### config.mk
export PLATFORM = asap7
export DESIGN_NAME = uart_tx_sched
export DESIGN_NICKNAME = d
export VERILOG_FILES = /design/src/rtl/uart_tx_sched.sv
export SDC_FILE = /design/constraint.sdc
export NUM_CORES = 1
export LEC_CHECK = 0
export ABC_AREA = 1
export BUFFER_PORTS_ARGS = -buffer_cell BUFx2_ASAP7_75t_R
export CAP_MARGIN = 10
export CORE_MARGIN = 2
export CORE_UTILIZATION = 61
export CORNER = TC
export DETAILED_ROUTE_END_ITERATION = 7
export PLACE_DENSITY = 0.84
export SETUP_SLACK_MARGIN = 2.0
export SYNTH_ARGS = -nofsm -noshare
export SYNTH_HDL_FRONTEND = slang
export SYNTH_SLANG_ARGS = --single-unit
export TNS_END_PERCENT = 20
### constraint.sdc
# times in ps, capacitances in fF
create_clock -name tx_clk -period 440 [get_ports tx_clk]
set_clock_uncertainty 5 [all_clocks]
set_input_delay 132 -clock tx_clk [delete_from_list [all_inputs] [get_ports tx_clk]]
set_output_delay 132 -clock tx_clk [all_outputs]
set_load 1 [all_outputs]
### src/rtl/uart_tx_sched.sv
// rtl/uart_tx_sched.sv - two-requester byte scheduler feeding a 16x-oversampled UART transmitter
// Each requester owns a small FIFO; messages are granted whole and byte loads are spaced one UART frame apart.
module uart_tx_sched #(
  parameter int SLOT_CYCLES = 162,
  parameter int FIFO_AW     = 2
) (
  input  logic       tx_clk,
  input  logic       reset,
  input  logic [7:0] a_data,
  input  logic       a_last,
  input  logic       a_valid,
  output logic       a_ready,
  input  logic [7:0] b_data,
  input  logic       b_last,
  input  logic       b_valid,
  output logic       b_ready,
  output logic [7:0] uart_data,
  output logic       uart_data_valid,
  output logic       active_src,
  output logic       busy
);

  localparam int               DEPTH  = 1 << FIFO_AW;
  localparam int               CW     = $clog2(SLOT_CYCLES);
  localparam logic [FIFO_AW:0] FULL   = (FIFO_AW + 1)'(DEPTH);
  localparam logic [CW-1:0]    RELOAD = CW'(SLOT_CYCLES - 2);

  typedef enum logic [1:0] {IDLE, SEND, HOLD} state_t;

  state_t             state, state_nxt;
  logic [1:0]         in_valid, in_last, ready, push, pop, nonempty;
  logic [7:0]         in_data [2];
  logic [8:0]         mem [2][DEPTH];
  logic [FIFO_AW-1:0] wr_ptr [2];
  logic [FIFO_AW-1:0] rd_ptr [2];
  logic [FIFO_AW:0]   count [2];
  logic [FIFO_AW:0]   count_nxt [2];
  logic [CW-1:0]      counter;
  logic               lock, last_src, sel, eligible, do_pop;
  logic [8:0]         head;

  assign in_valid   = {b_valid, a_valid};
  assign in_last    = {b_last, a_last};
  assign in_data[0] = a_data;
  assign in_data[1] = b_data;
  assign a_ready    = ready[0];
  assign b_ready    = ready[1];
  assign push       = in_valid & ready;
  assign nonempty   = {count[1] != '0, count[0] != '0};
  assign busy       = (state != IDLE) || (|nonempty);

  always_comb begin
    for (int i = 0; i < 2; i++) begin
      count_nxt[i] = count[i] + (FIFO_AW + 1)'(push[i]) - (FIFO_AW + 1)'(pop[i]);
    end
  end

  // While locked only the message owner may be granted; otherwise round-robin per message.
  always_comb begin
    sel      = 1'b0;
    eligible = 1'b0;
    if (lock) begin
      sel      = last_src;
      eligible = nonempty[last_src];
    end else if (&nonempty) begin
      sel      = ~last_src;
      eligible = 1'b1;
    end else if (nonempty[0]) begin
      sel      = 1'b0;
      eligible = 1'b1;
    end else if (nonempty[1]) begin
      sel      = 1'b1;
      eligible = 1'b1;
    end
  end

  assign head = mem[sel][rd_ptr[sel]];
  assign pop  = do_pop ? (sel ? 2'b10 : 2'b01) : 2'b00;

  always_comb begin
    state_nxt = state;
    do_pop    = 1'b0;
    case (state)
      IDLE: begin
        if (eligible) begin
          do_pop    = 1'b1;
          state_nxt = SEND;
        end
      end
      SEND: state_nxt = HOLD;
      HOLD: begin
        if (counter == '0) begin
          if (eligible) begin
            do_pop    = 1'b1;
            state_nxt = SEND;
          end else begin
            state_nxt = IDLE;
          end
        end
      end
      default: state_nxt = IDLE;
    endcase
  end

  always_ff @(posedge tx_clk or posedge reset) begin
    if (reset) begin
      state           <= IDLE;
      counter         <= '0;
      uart_data_valid <= 1'b0;
      uart_data       <= 8'h00;
      active_src      <= 1'b0;
      last_src        <= 1'b1;
      lock            <= 1'b0;
      ready           <= 2'b00;
      for (int i = 0; i < 2; i++) begin
        wr_ptr[i] <= '0;
        rd_ptr[i] <= '0;
        count[i]  <= '0;
      end
    end else begin
      state           <= state_nxt;
      uart_data_valid <= (state == SEND);
      if (state == SEND) begin
        counter <= RELOAD;
      end else if (state == HOLD && counter != '0) begin
        counter <= counter - CW'(1);
      end
      if (do_pop) begin
        uart_data  <= head[7:0];
        active_src <= sel;
        last_src   <= sel;
        lock       <= ~head[8];
      end
      for (int i = 0; i < 2; i++) begin
        count[i] <= count_nxt[i];
        ready[i] <= (count_nxt[i] != FULL);
        if (push[i]) wr_ptr[i] <= wr_ptr[i] + FIFO_AW'(1);
        if (pop[i])  rd_ptr[i] <= rd_ptr[i] + FIFO_AW'(1);
      end
    end
  end

  // Storage needs no reset: a slot is only read after it has been written.
  always_ff @(posedge tx_clk) begin
    for (int i = 0; i < 2; i++) begin
      if (push[i]) mem[i][wr_ptr[i]] <= {in_last[i], in_data[i]};
    end
  end

endmodule

---- After elaboration in Yosys (flattened, before gate mapping) ----
Memory sizes are Yosys's and may differ from the RTL's.
Cells that the tools add are included.
cells by class
  bitwise gates (word level) .............. 7
  mux-type cells .......................... 34
  reduce and logical (&&, ||, !) cells .... 14
  $lt $le $gt $ge ......................... 7
  add/subtract/negate cells ............... 9
  eq/ne operators ......................... 6
  div/mod/pow operators ................... 0
  shift operators ......................... 0
  multipliers ............................. 0
operators with widths
  operator                                                                      count
  36-bit 2-to-1 mux                                                             2
  9-bit demux with 2-bit select                                                 2
  9-bit 2-to-1 mux                                                              4
  9-bit binary-select mux with 2-bit select                                     1
  8-bit 2-to-1 mux                                                              2
  1-bit 2-to-1 mux                                                              14
  2-bit 2-to-1 mux                                                              7
  3-bit >= comparator, second input constant                                    3
  2-bit inverter with 3-bit output                                              3
  2-bit by 1-bit adder with 2-bit output, second input constant                 4
  8-bit zero test                                                               1
  8-bit nonzero test                                                            1
  8-bit by 1-bit subtractor with 8-bit output, second input constant            1
  3-bit by 1-bit adder with 3-bit output                                        2
  3-bit by 1-bit less-than comparator with 1-bit output, second input constant  2
  3-bit != test, second input constant                                          2
  2-bit case mux with 3 select lines                                            1
  3-bit nonzero test                                                            2
  3-bit by 1-bit subtractor with 3-bit output                                   2
  2-bit != test, second input constant                                          2
  2-bit AND reduction                                                           2
  2-bit nonzero test                                                            2
  1-bit logical AND                                                             3
  2-bit bitwise AND                                                             1
  10 further kinds                                                              11
word-level totals
  input bits .............................. 22
  memories kept ........................... 1
  output and inout port bits .............. 13
  logic and storage cells ................. 92
  bits in writable memories ............... 72
  register bits ........................... 38
  latch bits .............................. 0
  ROM bits ................................ 0
memories
  memory  depth  bits a word  read ports  clocked after Yosys merged registers in  wr ports  line  RTL
  mem     2      36           1           0                                        2         33    logic [8:0] mem [2][DEPTH];

---- Logic depth before layout (Yosys ltp) ----
Gate-level depths: netlist of run 1.
  word-level depth ........................ 14
  depth in mapped cells ................... 13
  mapped depth without buffers ............ 12

---- Worst setup path before layout of run 1 ----
OpenSTA, ideal clock, no wires.
  kind .................................... register -> register
  from .................................... reg last_src
  to ...................................... reg ready[1]
  clock period less this slack ............ 384.3 ps
  required time ........................... 407.7 ps
  cell stages (with the launch flop) ...... 11
  data arrival time ....................... 352.0 ps
  setup time .............................. 27.3 ps
  slack ................................... 55.7 ps
  buffers on the path ..................... 1
  cells stage by stage .................... DFFASRHQNx1 -> INVx1 -> OAI21x1 -> AOI21x1 -> BUFx2 -> OAI21x1 -> AOI21x1 -> FAx1 -> INVx1 -> NOR2x1 -> OAI21x1
RTL lines
  element                          line  RTL
  from (decl)                      39    logic lock, last_src, sel, eligible, do_pop;
  from (signal assigned)           131   last_src <= sel;
  to (signal, indexed assignment)  136   ready[i] <= (count_nxt[i] != FULL);
  to (decl)                        31    logic [1:0] in_valid, in_last, ready, push, pop, nonempty;

---- Worst setup path after layout of run 1 ----
  from .................................... reg count[3] in the netlist's numbering
  to ...................................... reg uart_data[2]
on the way
  word-level cells in the longest chain between the ends .. 12
  elaborated cells between the ends (all ways) .. 22
  those cells by class .................... 17 x mux; 2 x bitwise; 2 x reduce/logical; 1 x memory
ends and longest elaborated chain
  element                                                         line    RTL
  from (decl)                                                     36      logic [FIFO_AW:0] count [2];
  from (signal, indexed assignment)                               135     count[i] <= count_nxt[i];
  3-bit nonzero test *                                            49      assign nonempty = {count[1] != '0, count[0] != '0};
  1-bit 2-to-1 mux / 2-bit AND reduction (equally long branches)  68, 65
  1-bit 2-to-1 mux                                                65      end else if (&nonempty) begin
  1-bit 2-to-1 mux                                                62      if (lock) begin
  1-bit inverter with 2-bit output (not written as such)          77      assign head = mem[sel][rd_ptr[sel]];
  2-bit 2-to-1 mux (not written as such) (3 in a row)             77
  2-bit inverter with 3-bit output (not written as such)          77
  9-bit binary-select mux with 2-bit select                       77
  9-bit 2-to-1 mux (not written as such) (2 in a row)             77
  to (signal assigned)                                            129     uart_data <= head[7:0];
  to (decl)                                                       17      output logic [7:0] uart_data,
Mark *: on every way between the ends. The rest lies on a longest branch, timed or not. The select of a mux whose other input is x is not followed.
A chain may end at the register's enable or synchronous reset.

==> impl_metrics.yaml, run 1 <==
run_status:
  outcome: "finished, final reports clean"
synth:
  synth.top_cells.by_count: "NOR2x1_ASAP7_75t_R, AO21x1_ASAP7_75t_R, DFFHQNx1_ASAP7_75t_R"
  post-synth-top-area-cell: "DFFHQNx1_ASAP7_75t_R"
  synthDominantCellAreaShare_pct: 25.4
  synth_top_cells_by_area: "DFFHQNx1_ASAP7_75t_R, NOR2x1_ASAP7_75t_R, DFFASRHQNx1_ASAP7_75t_R, AO21x1_ASAP7_75t_R, AOI21x1_ASAP7_75t_R"
  synth.distinct_cells: 31
  most_used_flip_flop_cell_after_synthesis: "DFFHQNx1_ASAP7_75t_R"
  post-synth-top-count-cell: "NOR2x1_ASAP7_75t_R"
  ys_seq_elements: 110
  synth.yosys.seq_area_share_pct: 42.8
  synthCells: 619
  share_of_flip_flops_with_an_asynchronous_set_or_reset_pct: 34.5
  syn-mean-instance-area_um2: 0.134
  syn-cell-area_um2: 82.8
  synth.yosys.warnings: 1
placed_design:
  place_hpwl_mm: 1.11
  placed_cell_area_um2: 87.5
  gpl.final_weighted_congestion: 0.554
  dp.cells: 752
  quantity_of_i_o_buffers_inserted_on_ports: 34
detailed_routing:
  drt-wirelength-per-cell_um: 1.94
  final_routed_wirelength_mm: 1.49
  route.vias.total: 5196
  drcViolationCount: 0
  via_per_inst: 6.77
  drt_pass1_iterations: 2
  drt-initial-drc-count: 149
  remaining_number_of_nets_flagged_by_the_antenna_check_after_routing: 0
timing:
  setup_viol: 0
  clock.fmax_mhz: 2430
  tightest_slew_ps: 167
  grt_setup_unrepaired: "false"
  timing.final.hold_violations: 0
  holdWs_ps: 51.7
  final-max-slew-violation-count: 0
  slew_headroom_pct: 47.7
  final_period_minus_worst_setup_slack_ps: 411
  fin_setup_tns_ps: 0
  final_min_period_over_clock_period_pct: 93.5
cts:
  tritoncts.num_buffers: 9
  clockRootBuffer: "BUFx4_ASAP7_75t_R"
  cts_hold_repair.buffers: 0
  tritoncts: "built"
  postCtsSetupBuffers: 0
  numClockSinks: 110
  clock_tree.buffer_depth: 2
  htree_levels: 3
  ctsResizeCount: 0
  clock_slew_at_the_register_clock_pins_of_the_worst_setup_and_hold_paths_ps: 31
  clk-insertion-delay-late_ps: 70
final_layout:
  design.final.nets: 703
  insertedDiodeCount: 0
  fillCellCount: 695
  post_layout_nonfiller_instances: 768
  final_util_pct: 68.3
  area_delta_synth_final_pct: 8.10
  final_area_um2: 89.5
  layout_cell_share_with_drive_strength_beyond_1_pct: 13.3
global_routing:
  grt_first_pass_wirelength_mm: 2.40
  grt.overflow.total: 0
  gr-usage-all-layers_pct: 7.53
  maximum_number_of_pins_on_one_net_before_global_route_repair: 47
  first_global_vias: 4980
worst_setup_path:
  required_ps: 487
  worstPathCellList: "INVx2, OAI21x1, AOI21x1, BUFx6f, NAND2x1, OAI21x1, NOR2x1, OAI21x1, AOI21x1"
  path_depth: 9
  timing.reg2reg.worst_path_depth: 9
  cpLargestDelayFamily: "compound AO/OA/AOI/OAI gates"
  worst-path-max-fanout: 46
  crit_arrival_ps: 459
  path_buf_inv: 2
  cpMaxStageDelayCell: "DFFASRHQNx1_ASAP7_75t_R"
  setup.worst_path.class: "flop to flop"
  startpoint_type: "flop"
  critPathMostFrequentCell: "OAI21x1_ASAP7_75t_R"
  slowest_delay_ps: 102
  crit_path_end_kind: "flop"
worst_hold_path:
  hold_depth: 1
  hold_class: "flop to flop"
floorplan:
  floorplan_core_area_um2: 131
  row_count: 42
  fp.dieArea_um2: 245
  fp.dieH_um: 15.6
  ioPinCount: 35
  starting_density_of_the_core_pct: 63.2
  die_x_um: 15.6
flow_run:
  cap_viol_max_count: 0
power_and_ir_drop:
  cellLeakagePower_uw: 0.0763
  vdd_ir_drop_max_mv: 4.64
  pwr_density_cell_mw_per_mm2: 8630
-- final timing paths --
kind                            startpoint            to  slack (ps)
worst max-delay path              count[3]  uart_data[2]          29
min in group asynchronous            reset  uart_data[2]          89
max in group asynchronous            reset    counter[4]         245
worst min register to register  counter[7]    counter[7]          52
worst max register to register    count[3]  uart_data[2]          29
worst min-delay path            counter[7]    counter[7]          52
-- layout make-up --
type                    instances  area [um^2]  share of cell area, %
repair buffers                 43         3.38                   3.78
tie cells                      38         1.66                   1.86
inverters                      53         2.41                   2.69
flip-flops and latches        110         35.4                   39.6
clock inverters                 4        0.860                  0.961
multi-input cells             424         42.2                   47.1
clock buffers                  12         1.18                   1.32
well taps                      84         2.45                   2.74
-- sequential cells by signal, indices dropped and copies added, names as in the netlist --
signal,cells
ready,2
uart_data,8
last_src,1
counter,8
rd_ptr,4
mem,72
wr_ptr,4
lock,1
count,6
state,2
active_src,1
uart_data_valid,1
-- worst register-to-register path, stage by stage (launching register included) --
cell                     delay [ps]
DFFASRHQNx1_ASAP7_75t_R         102
INVx2_ASAP7_75t_R                29
OAI21x1_ASAP7_75t_R              27
AOI21x1_ASAP7_75t_R              46
BUFx6f_ASAP7_75t_R               50
NAND2x1_ASAP7_75t_R              72
OAI21x1_ASAP7_75t_R              18
NOR2x1_ASAP7_75t_R               17
OAI21x1_ASAP7_75t_R              14
AOI21x1_ASAP7_75t_R              16
-- layout by cell type (no fill, tap or decap), types with 2 or more instances in the layout --
master / n
FAx1_ASAP7_75t_R: 2
AO21x1_ASAP7_75t_R: 80
NAND3x2_ASAP7_75t_R: 3
AND4x1_ASAP7_75t_R: 2
BUFx3_ASAP7_75t_R: 7
BUFx6f_ASAP7_75t_R: 2
INVx1_ASAP7_75t_R: 49
NAND3x1_ASAP7_75t_R: 4
OAI21x1_ASAP7_75t_R: 32
NAND2x2_ASAP7_75t_R: 5
OR3x1_ASAP7_75t_R: 2
DFFASRHQNx1_ASAP7_75t_R: 38
INVx2_ASAP7_75t_R: 3
DFFHQNx1_ASAP7_75t_R: 72
TIEHIx1_ASAP7_75t_R: 38
XOR2x2_ASAP7_75t_R: 10
BUFx4_ASAP7_75t_R: 9
NOR2x1_ASAP7_75t_R: 177
XNOR2x2_ASAP7_75t_R: 2
AND3x1_ASAP7_75t_R: 13
NAND2x1_ASAP7_75t_R: 33
BUFx2_ASAP7_75t_R: 36
NOR2x2_ASAP7_75t_R: 3
AND2x2_ASAP7_75t_R: 5
OAI22x1_ASAP7_75t_R: 3
AOI21x1_ASAP7_75t_R: 45
-- kinds of logic (layout without fill, tap and decap cells) --
logic type,after synthesis,in the layout,synth area share (%)
buffers and inverters,84,112,6.27
flip-flops,110,110,42.8
XOR/XNOR,12,12,2.32
adder cells (fa/ha/maj),2,2,0.493
AO/OA/AOI/OAI,162,162,20.2
AND/OR/NAND/NOR,248,248,27.9
other,1,38,0.0528
-- report_power, final --
part | switching (uW) | internal, uW
Clock | 104 | 52.9
Combinational | 98.3 | 90.8
Sequential | 52.8 | 373
-- per-stage QoR --
stage	total power (uW)	worst slack (ps)
after detailed placement	626	39.0
after global placement	620	52.1
after floorplan	604	55.7
final	772	28.8
after global routing	795	19.0
after CTS	773	36.2
-- metal layers --
metal,up-vias,wire [um],GRT usage (%)
M1,2046,-,-
M2,2904,502,14.5
M3,219,848,17.6
M4,27,109,2.55
M5,0,30,1.46
M6,0,0,0
M7,-,0,0
Power figures use the tool's default switching activity.
==> run 2, diff against run 1 <==
--- a/config.mk
+++ b/config.mk
@@ -7,8 +7,7 @@
 export LEC_CHECK = 0
 export ABC_AREA = 1
 export BUFFER_PORTS_ARGS = -buffer_cell BUFx2_ASAP7_75t_R
-export CAP_MARGIN = 10
-export CORE_MARGIN = 2
+export CORE_MARGIN = 1.5
 export CORE_UTILIZATION = 61
 export CORNER = TC
 export DETAILED_ROUTE_END_ITERATION = 7
==> constraint.sdc (replaced) <==
# times in ps, capacitances in fF
create_clock -name tx_clk -period 440 [get_ports tx_clk]
set_clock_uncertainty 5 [all_clocks]
set_input_delay 88 -clock tx_clk [delete_from_list [all_inputs] [get_ports tx_clk]]
set_output_delay 88 -clock tx_clk [all_outputs]
set_load 1 [all_outputs]
==> run 2 against run 1 <==
Compared with the run above: fmax is 1.9% higher; total power decreased by 0.83%; utilization down 0.77 points; clock-buffer cell count increased by 1; global-route usage rose by 1.0 points; register-to-register slack better by 8 ps; die area fell by 12%; cell count is 0.26% lower; sequential power barely moved; largest power group unchanged.
==> impl_metrics.yaml, run 2 (synthesized netlist as in run 1, its figures left out) <==
final_layout:
  layout_cell_share_with_drive_strength_beyond_1_pct: 13.0
  design.final.nets: 701
  area_delta_synth_final_pct: 7.38
  post_layout_nonfiller_instances: 766
  final_cell_mix: "NOR2x1_ASAP7_75t_R, AO21x1_ASAP7_75t_R, DFFHQNx1_ASAP7_75t_R"
  most_common_cell_after_layout_fill_and_taps_aside: "NOR2x1_ASAP7_75t_R"
  largest_register_ff_count: 72
  insertedDiodeCount: 0
worst_setup_path:
  worst_r2r_endpoint: "uart_data[6]"
  required_ps: 484
  worst-path-max-fanout: 45
  worstReg2RegStart: "count[3]"
  crit_path_end_kind: "flop"
  startpoint_type: "flop"
  startpoint: "count[3]"
  setup.worst_path.end: "uart_data[6]"
  rrSetupSlack_ps: 36
  crit_arrival_ps: 448
  timing.reg2reg.worst_path_depth: 9
  setup.worst_path.class: "flop to flop"
cts:
  htree_levels: 3
  tritoncts: "built"
  ctsResizeCount: 0
  clock_tree.buffer_depth: 2
  clockRootBuffer: "BUFx4_ASAP7_75t_R"
  cts_hold_repair.buffers: 0
  clk-insertion-delay-late_ps: 68
  postCtsSetupBuffers: 0
  tritoncts.num_buffers: 9
  numClockSinks: 110
  clock_slew_at_the_register_clock_pins_of_the_worst_setup_and_hold_paths_ps: 31
detailed_routing:
  via_per_inst: 6.63
  drt-wirelength-per-cell_um: 1.87
  drt_pass1_iterations: 4
  drt-initial-drc-count: 89
  route.vias.total: 5079
  final_routed_wirelength_mm: 1.43
  remaining_number_of_nets_flagged_by_the_antenna_check_after_routing: 0
  drcViolationCount: 0
timing:
  grt_setup_unrepaired: "false"
  fin_setup_tns_ps: 0
  setup_viol: 0
  final_period_minus_worst_setup_slack_ps: 404
  timing.final.hold_violations: 0
  tightest_slew_ps: 205
  setup_ws_ps: 36.4
  final-max-slew-violation-count: 0
  clock.fmax_mhz: 2480
  slew_headroom_pct: 35.9
  final_min_period_over_clock_period_pct: 91.7
global_routing:
  grt.overflow.total: 0
  maximum_number_of_pins_on_one_net_before_global_route_repair: 46
  gr-usage-all-layers_pct: 8.53
  grt_first_pass_wirelength_mm: 2.33
  first_global_vias: 4975
floorplan:
  starting_density_of_the_core_pct: 62.9
  fp.dieArea_um2: 215
  ioPinCount: 35
  floorplan_core_area_um2: 132
  fp.dieH_um: 14.6
  row_count: 42
  die_x_um: 14.6
flow_run:
  cap_viol_max_count: 0
power_and_ir_drop:
  pwr_density_cell_mw_per_mm2: 8620
  vdd_ir_drop_max_mv: 4.89
  cellLeakagePower_uw: 0.0760
run_status:
  outcome: "finished, final reports clean"
placed_design:
  quantity_of_i_o_buffers_inserted_on_ports: 34
  place_hpwl_mm: 1.10
  preCtsSetupSlack_ps: 43.0
  gpl.final_weighted_congestion: 0.537
  dp.cells: 750
worst_hold_path:
  hold_class: "input port to flop"
  hold_depth: 2
==> run 2: per-layer routing <==
metal	global-route usage [%]	vias to the layer above	routed length, um
M1	-	2042	-
M2	17.1	2789	508
M3	19.5	216	798
M4	1.69	32	83
M5	2.88	0	42
M6	0	0	0
M7	0	-	0
==> run 2: cell type report <==
cell class / instances / area [um^2]
tie: 38 / 1.66
clock inverter: 3 / 0.219
tap: 84 / 2.45
fill: 672 / 42.8
timing repair buffer: 41 / 3.21
sequential: 110 / 35.4
inverter: 53 / 2.41
multi-input combinational: 424 / 42.2
clock buffer: 13 / 1.40
==> run 2: critical path, stage by stage (launching register included) <==
cell and delay [ps]:
DFFASRHQNx1_ASAP7_75t_R 101, INVx2_ASAP7_75t_R 28, OAI21x1_ASAP7_75t_R 25, AOI21x1_ASAP7_75t_R 47, BUFx6f_ASAP7_75t_R 50, NAND2x1_ASAP7_75t_R 35
OAI21x1_ASAP7_75t_R 17, NOR2x1_ASAP7_75t_R 15, OAI21x1_ASAP7_75t_R 13, AOI21x1_ASAP7_75t_R 15
==> run 2: how the worst min path moves through the flow <==
stage | startpoint | end
after floorplan | counter[7] | counter[7]
after global placement | counter[7] | counter[7]
after detailed placement | counter[7] | counter[7]
after CTS | b_data[3] | mem[1][3]
after global routing | a_data[1] | mem[0][28]
final | b_data[1] | mem[1][19]
==> run 2: power breakdown <==
group	leakage [uW]	switching [uW]	internal, uW
logic	0.0514	96.1	89.5
registers	0.0227	54.4	373
clock network	0.00192	92.9	59.6
total	0.0760	243	522
==> run 2: per-stage QoR <==
step | instance area [um^2] | power [uW] | utilization, % | hold WS (ps)
2_1_floorplan | 84.4 | 604 | - | 49.3
3_3_place_gp | 87.3 | 621 | 66.3 | 51.9
3_5_place_dp | 87.3 | 625 | 66.3 | 52.9
4_1_cts | 88.9 | 768 | 67.5 | 35.4
5_1_grt | 88.9 | 790 | 67.5 | 31.4
6_report | 88.9 | 766 | 67.5 | 36.9
==> run 3, diff against run 2 <==
--- a/config.mk
+++ b/config.mk
@@ -7,7 +7,7 @@
 export LEC_CHECK = 0
 export ABC_AREA = 1
 export BUFFER_PORTS_ARGS = -buffer_cell BUFx2_ASAP7_75t_R
-export CORE_MARGIN = 1.5
+export CORE_MARGIN = 1.2
 export CORE_UTILIZATION = 61
 export CORNER = TC
 export DETAILED_ROUTE_END_ITERATION = 7
==> constraint.sdc (replaced) <==
# times in ps, capacitances in fF
create_clock -name tx_clk -period 440 [get_ports tx_clk]
set_clock_uncertainty 5 [all_clocks]
set_input_delay 44 -clock tx_clk [delete_from_list [all_inputs] [get_ports tx_clk]]
set_output_delay 44 -clock tx_clk [all_outputs]
set_load 1 [all_outputs]
==> run 3 against run 2 <==
Compared with the run above: clock power rose by 12%; global-route usage rose by 0.90 points; flip-flop and latch count did not move; cell count rose by 2.1%; first-iteration DRC count rose by 28%; fmax fell by 0.57%; cell area rose by 2.2%; setup slack got worse by 2.3 ps; via count rose by 3.1%; critical path type unchanged; largest cell class unchanged; highest routed layer unchanged.
==> impl_metrics.yaml, run 3 (synthesized netlist as in run 1, its figures left out) <==
run_status:
  outcome: "finished, final reports clean"
final_layout:
  layout_cell_share_with_drive_strength_beyond_1_pct: 15.0
  design.final.nets: 718
  insertedDiodeCount: 0
  post_layout_nonfiller_instances: 782
  area_delta_synth_final_pct: 9.72
  most_common_cell_after_layout_fill_and_taps_aside: "NOR2x1_ASAP7_75t_R"
  largest_register_ff_count: 72
  final_cell_mix: "NOR2x1_ASAP7_75t_R, AO21x1_ASAP7_75t_R, DFFHQNx1_ASAP7_75t_R"
floorplan:
  fp.dieArea_um2: 197
  fp.dieH_um: 14.0
  row_count: 42
  floorplan_core_area_um2: 131
  die_x_um: 14.0
  starting_density_of_the_core_pct: 63.2
  ioPinCount: 35
global_routing:
  maximum_number_of_pins_on_one_net_before_global_route_repair: 47
  first_global_vias: 5163
  grt.overflow.total: 0
  grt_first_pass_wirelength_mm: 2.39
  gr-usage-all-layers_pct: 9.43
timing:
  setup_viol: 0
  grt_setup_unrepaired: "false"
  fin_setup_tns_ps: 0
  tightest_slew_ps: 173
  final_min_period_over_clock_period_pct: 92.3
  final_period_minus_worst_setup_slack_ps: 406
  slew_headroom_pct: 45.9
  clock.fmax_mhz: 2460
  timing.final.hold_violations: 0
  final-max-slew-violation-count: 0
power_and_ir_drop:
  power.internal_uw: 533
  comb_power_share_pct: 24.0
  power_switching_uw: 251
  clkPwrFrac_pct: 21.9
  pwr_density_cell_mw_per_mm2: 8640
  sw_frac_of_total_pct: 32.0
  vdd_ir_drop_max_mv: 4.26
  share_seq_of_total_power_pct: 54.2
  cellLeakagePower_uw: 0.0775
worst_setup_path:
  worst-path-max-fanout: 46
  required_ps: 486
  crit_path_end_kind: "flop"
  path_buf_inv: 2
  cpMaxStageDelayCell: "DFFASRHQNx1_ASAP7_75t_R"
  setup.worst_path.class: "flop to flop"
  worstPathCellList: "INVx2, OAI21x1, AOI21x1, BUFx6f, NAND2x1, OAI21x1, NOR2x1, OAI21x1, AOI21x1"
  cpLargestDelayFamily: "compound AO/OA/AOI/OAI gates"
  crit_arrival_ps: 452
  slowest_delay_ps: 103
  critPathMostFrequentCell: "OAI21x1_ASAP7_75t_R"
  startpoint_type: "flop"
cts:
  clock_slew_at_the_register_clock_pins_of_the_worst_setup_and_hold_paths_ps: 34
  numClockSinks: 110
  tritoncts: "built"
  clockRootBuffer: "BUFx4_ASAP7_75t_R"
  clk-insertion-delay-late_ps: 69
  tritoncts.num_buffers: 9
  clock_tree.buffer_depth: 2
  htree_levels: 3
  ctsResizeCount: 0
placed_design:
  dp.cells: 748
  quantity_of_i_o_buffers_inserted_on_ports: 34
  gpl.final_weighted_congestion: 0.550
  place_hpwl_mm: 1.06
flow_run:
  cap_viol_max_count: 0
detailed_routing:
  remaining_number_of_nets_flagged_by_the_antenna_check_after_routing: 0
  route.vias.total: 5237
  via_per_inst: 6.70
  final_routed_wirelength_mm: 1.45
  drt_pass1_iterations: 4
  drt-wirelength-per-cell_um: 1.85
  drcViolationCount: 0
  drt-initial-drc-count: 114
worst_hold_path:
  hold_class: "input port to asynchronous set/reset pin"
[run 3: final timing paths]
kind	startpoint	to	slack, ps	cells past startpoint
hold reg to reg	counter[7]	counter[7]	51	1
setup reg to reg	count[3]	uart_data[7]	34	9
setup / recovery	count[3]	uart_data[7]	34	9
min in group tx_clk	b_data[3]	mem[1][12]	7	3
max in group asynchronous	reset	last_src	366	4
hold / removal	reset	uart_data[3]	4	4
[run 3: repair_timing]
item	CTS	global route
endpoints found under the setup margin	0	0
setup buffers	0	0
hold buffers	19	0
hold endpoints to repair	109	0
[run 3: routing by layer]
metal | up-vias | track usage, % | wire (um)
M7 | - | 0 | 0
M6 | 0 | 0 | 0
M5 | 0 | 2.17 | 32
M4 | 33 | 2.56 | 92
M3 | 225 | 22.1 | 821
M2 | 2904 | 18.7 | 504
M1 | 2075 | - | -
[run 3: power by group through the flow]
stage / clock network (uW) / logic (uW) / registers [uW]
after CTS: 172 / 188 / 426
after global routing: 179 / 198 / 429
after detailed placement: 0 / 184 / 438
final: 172 / 188 / 425
after global placement: 0 / 181 / 436
after floorplan: 0 / 175 / 429
[run 3: worst min-delay path: cells and delay by family]
family                 cells  cell delay, ps
buffers and inverters      4              68
[run 3: area by class of cell]
type / count / area [um^2]
Tap cell: 84 / 2.45
Tie cell: 38 / 1.66
Multi-Input combinational cell: 424 / 42.2
Clock inverter: 4 / 0.860
Timing Repair Buffer: 58 / 4.48
Sequential cell: 110 / 35.4
Clock buffer: 11 / 1.43
Inverter: 53 / 2.41
Fill cell: 667 / 40.2
[run 3: through the flow]
| stage | utilization, % | hold WS, ps | total power [uW] | cell area (um^2) | setup slack, ps |
|---|---|---|---|---|---|
| after floorplan | - | 47.2 | 604 | 84.4 | 55.7 |
| after global placement | 66.5 | 51.9 | 617 | 87.2 | 52.0 |
| after detailed placement | 66.5 | 52.0 | 622 | 87.2 | 37.5 |
| after CTS | 69.3 | 6.37 | 787 | 90.8 | 35.0 |
| after global routing | 69.3 | 2.15 | 806 | 90.8 | 16.2 |
| final | 69.3 | 3.71 | 785 | 90.8 | 34.1 |
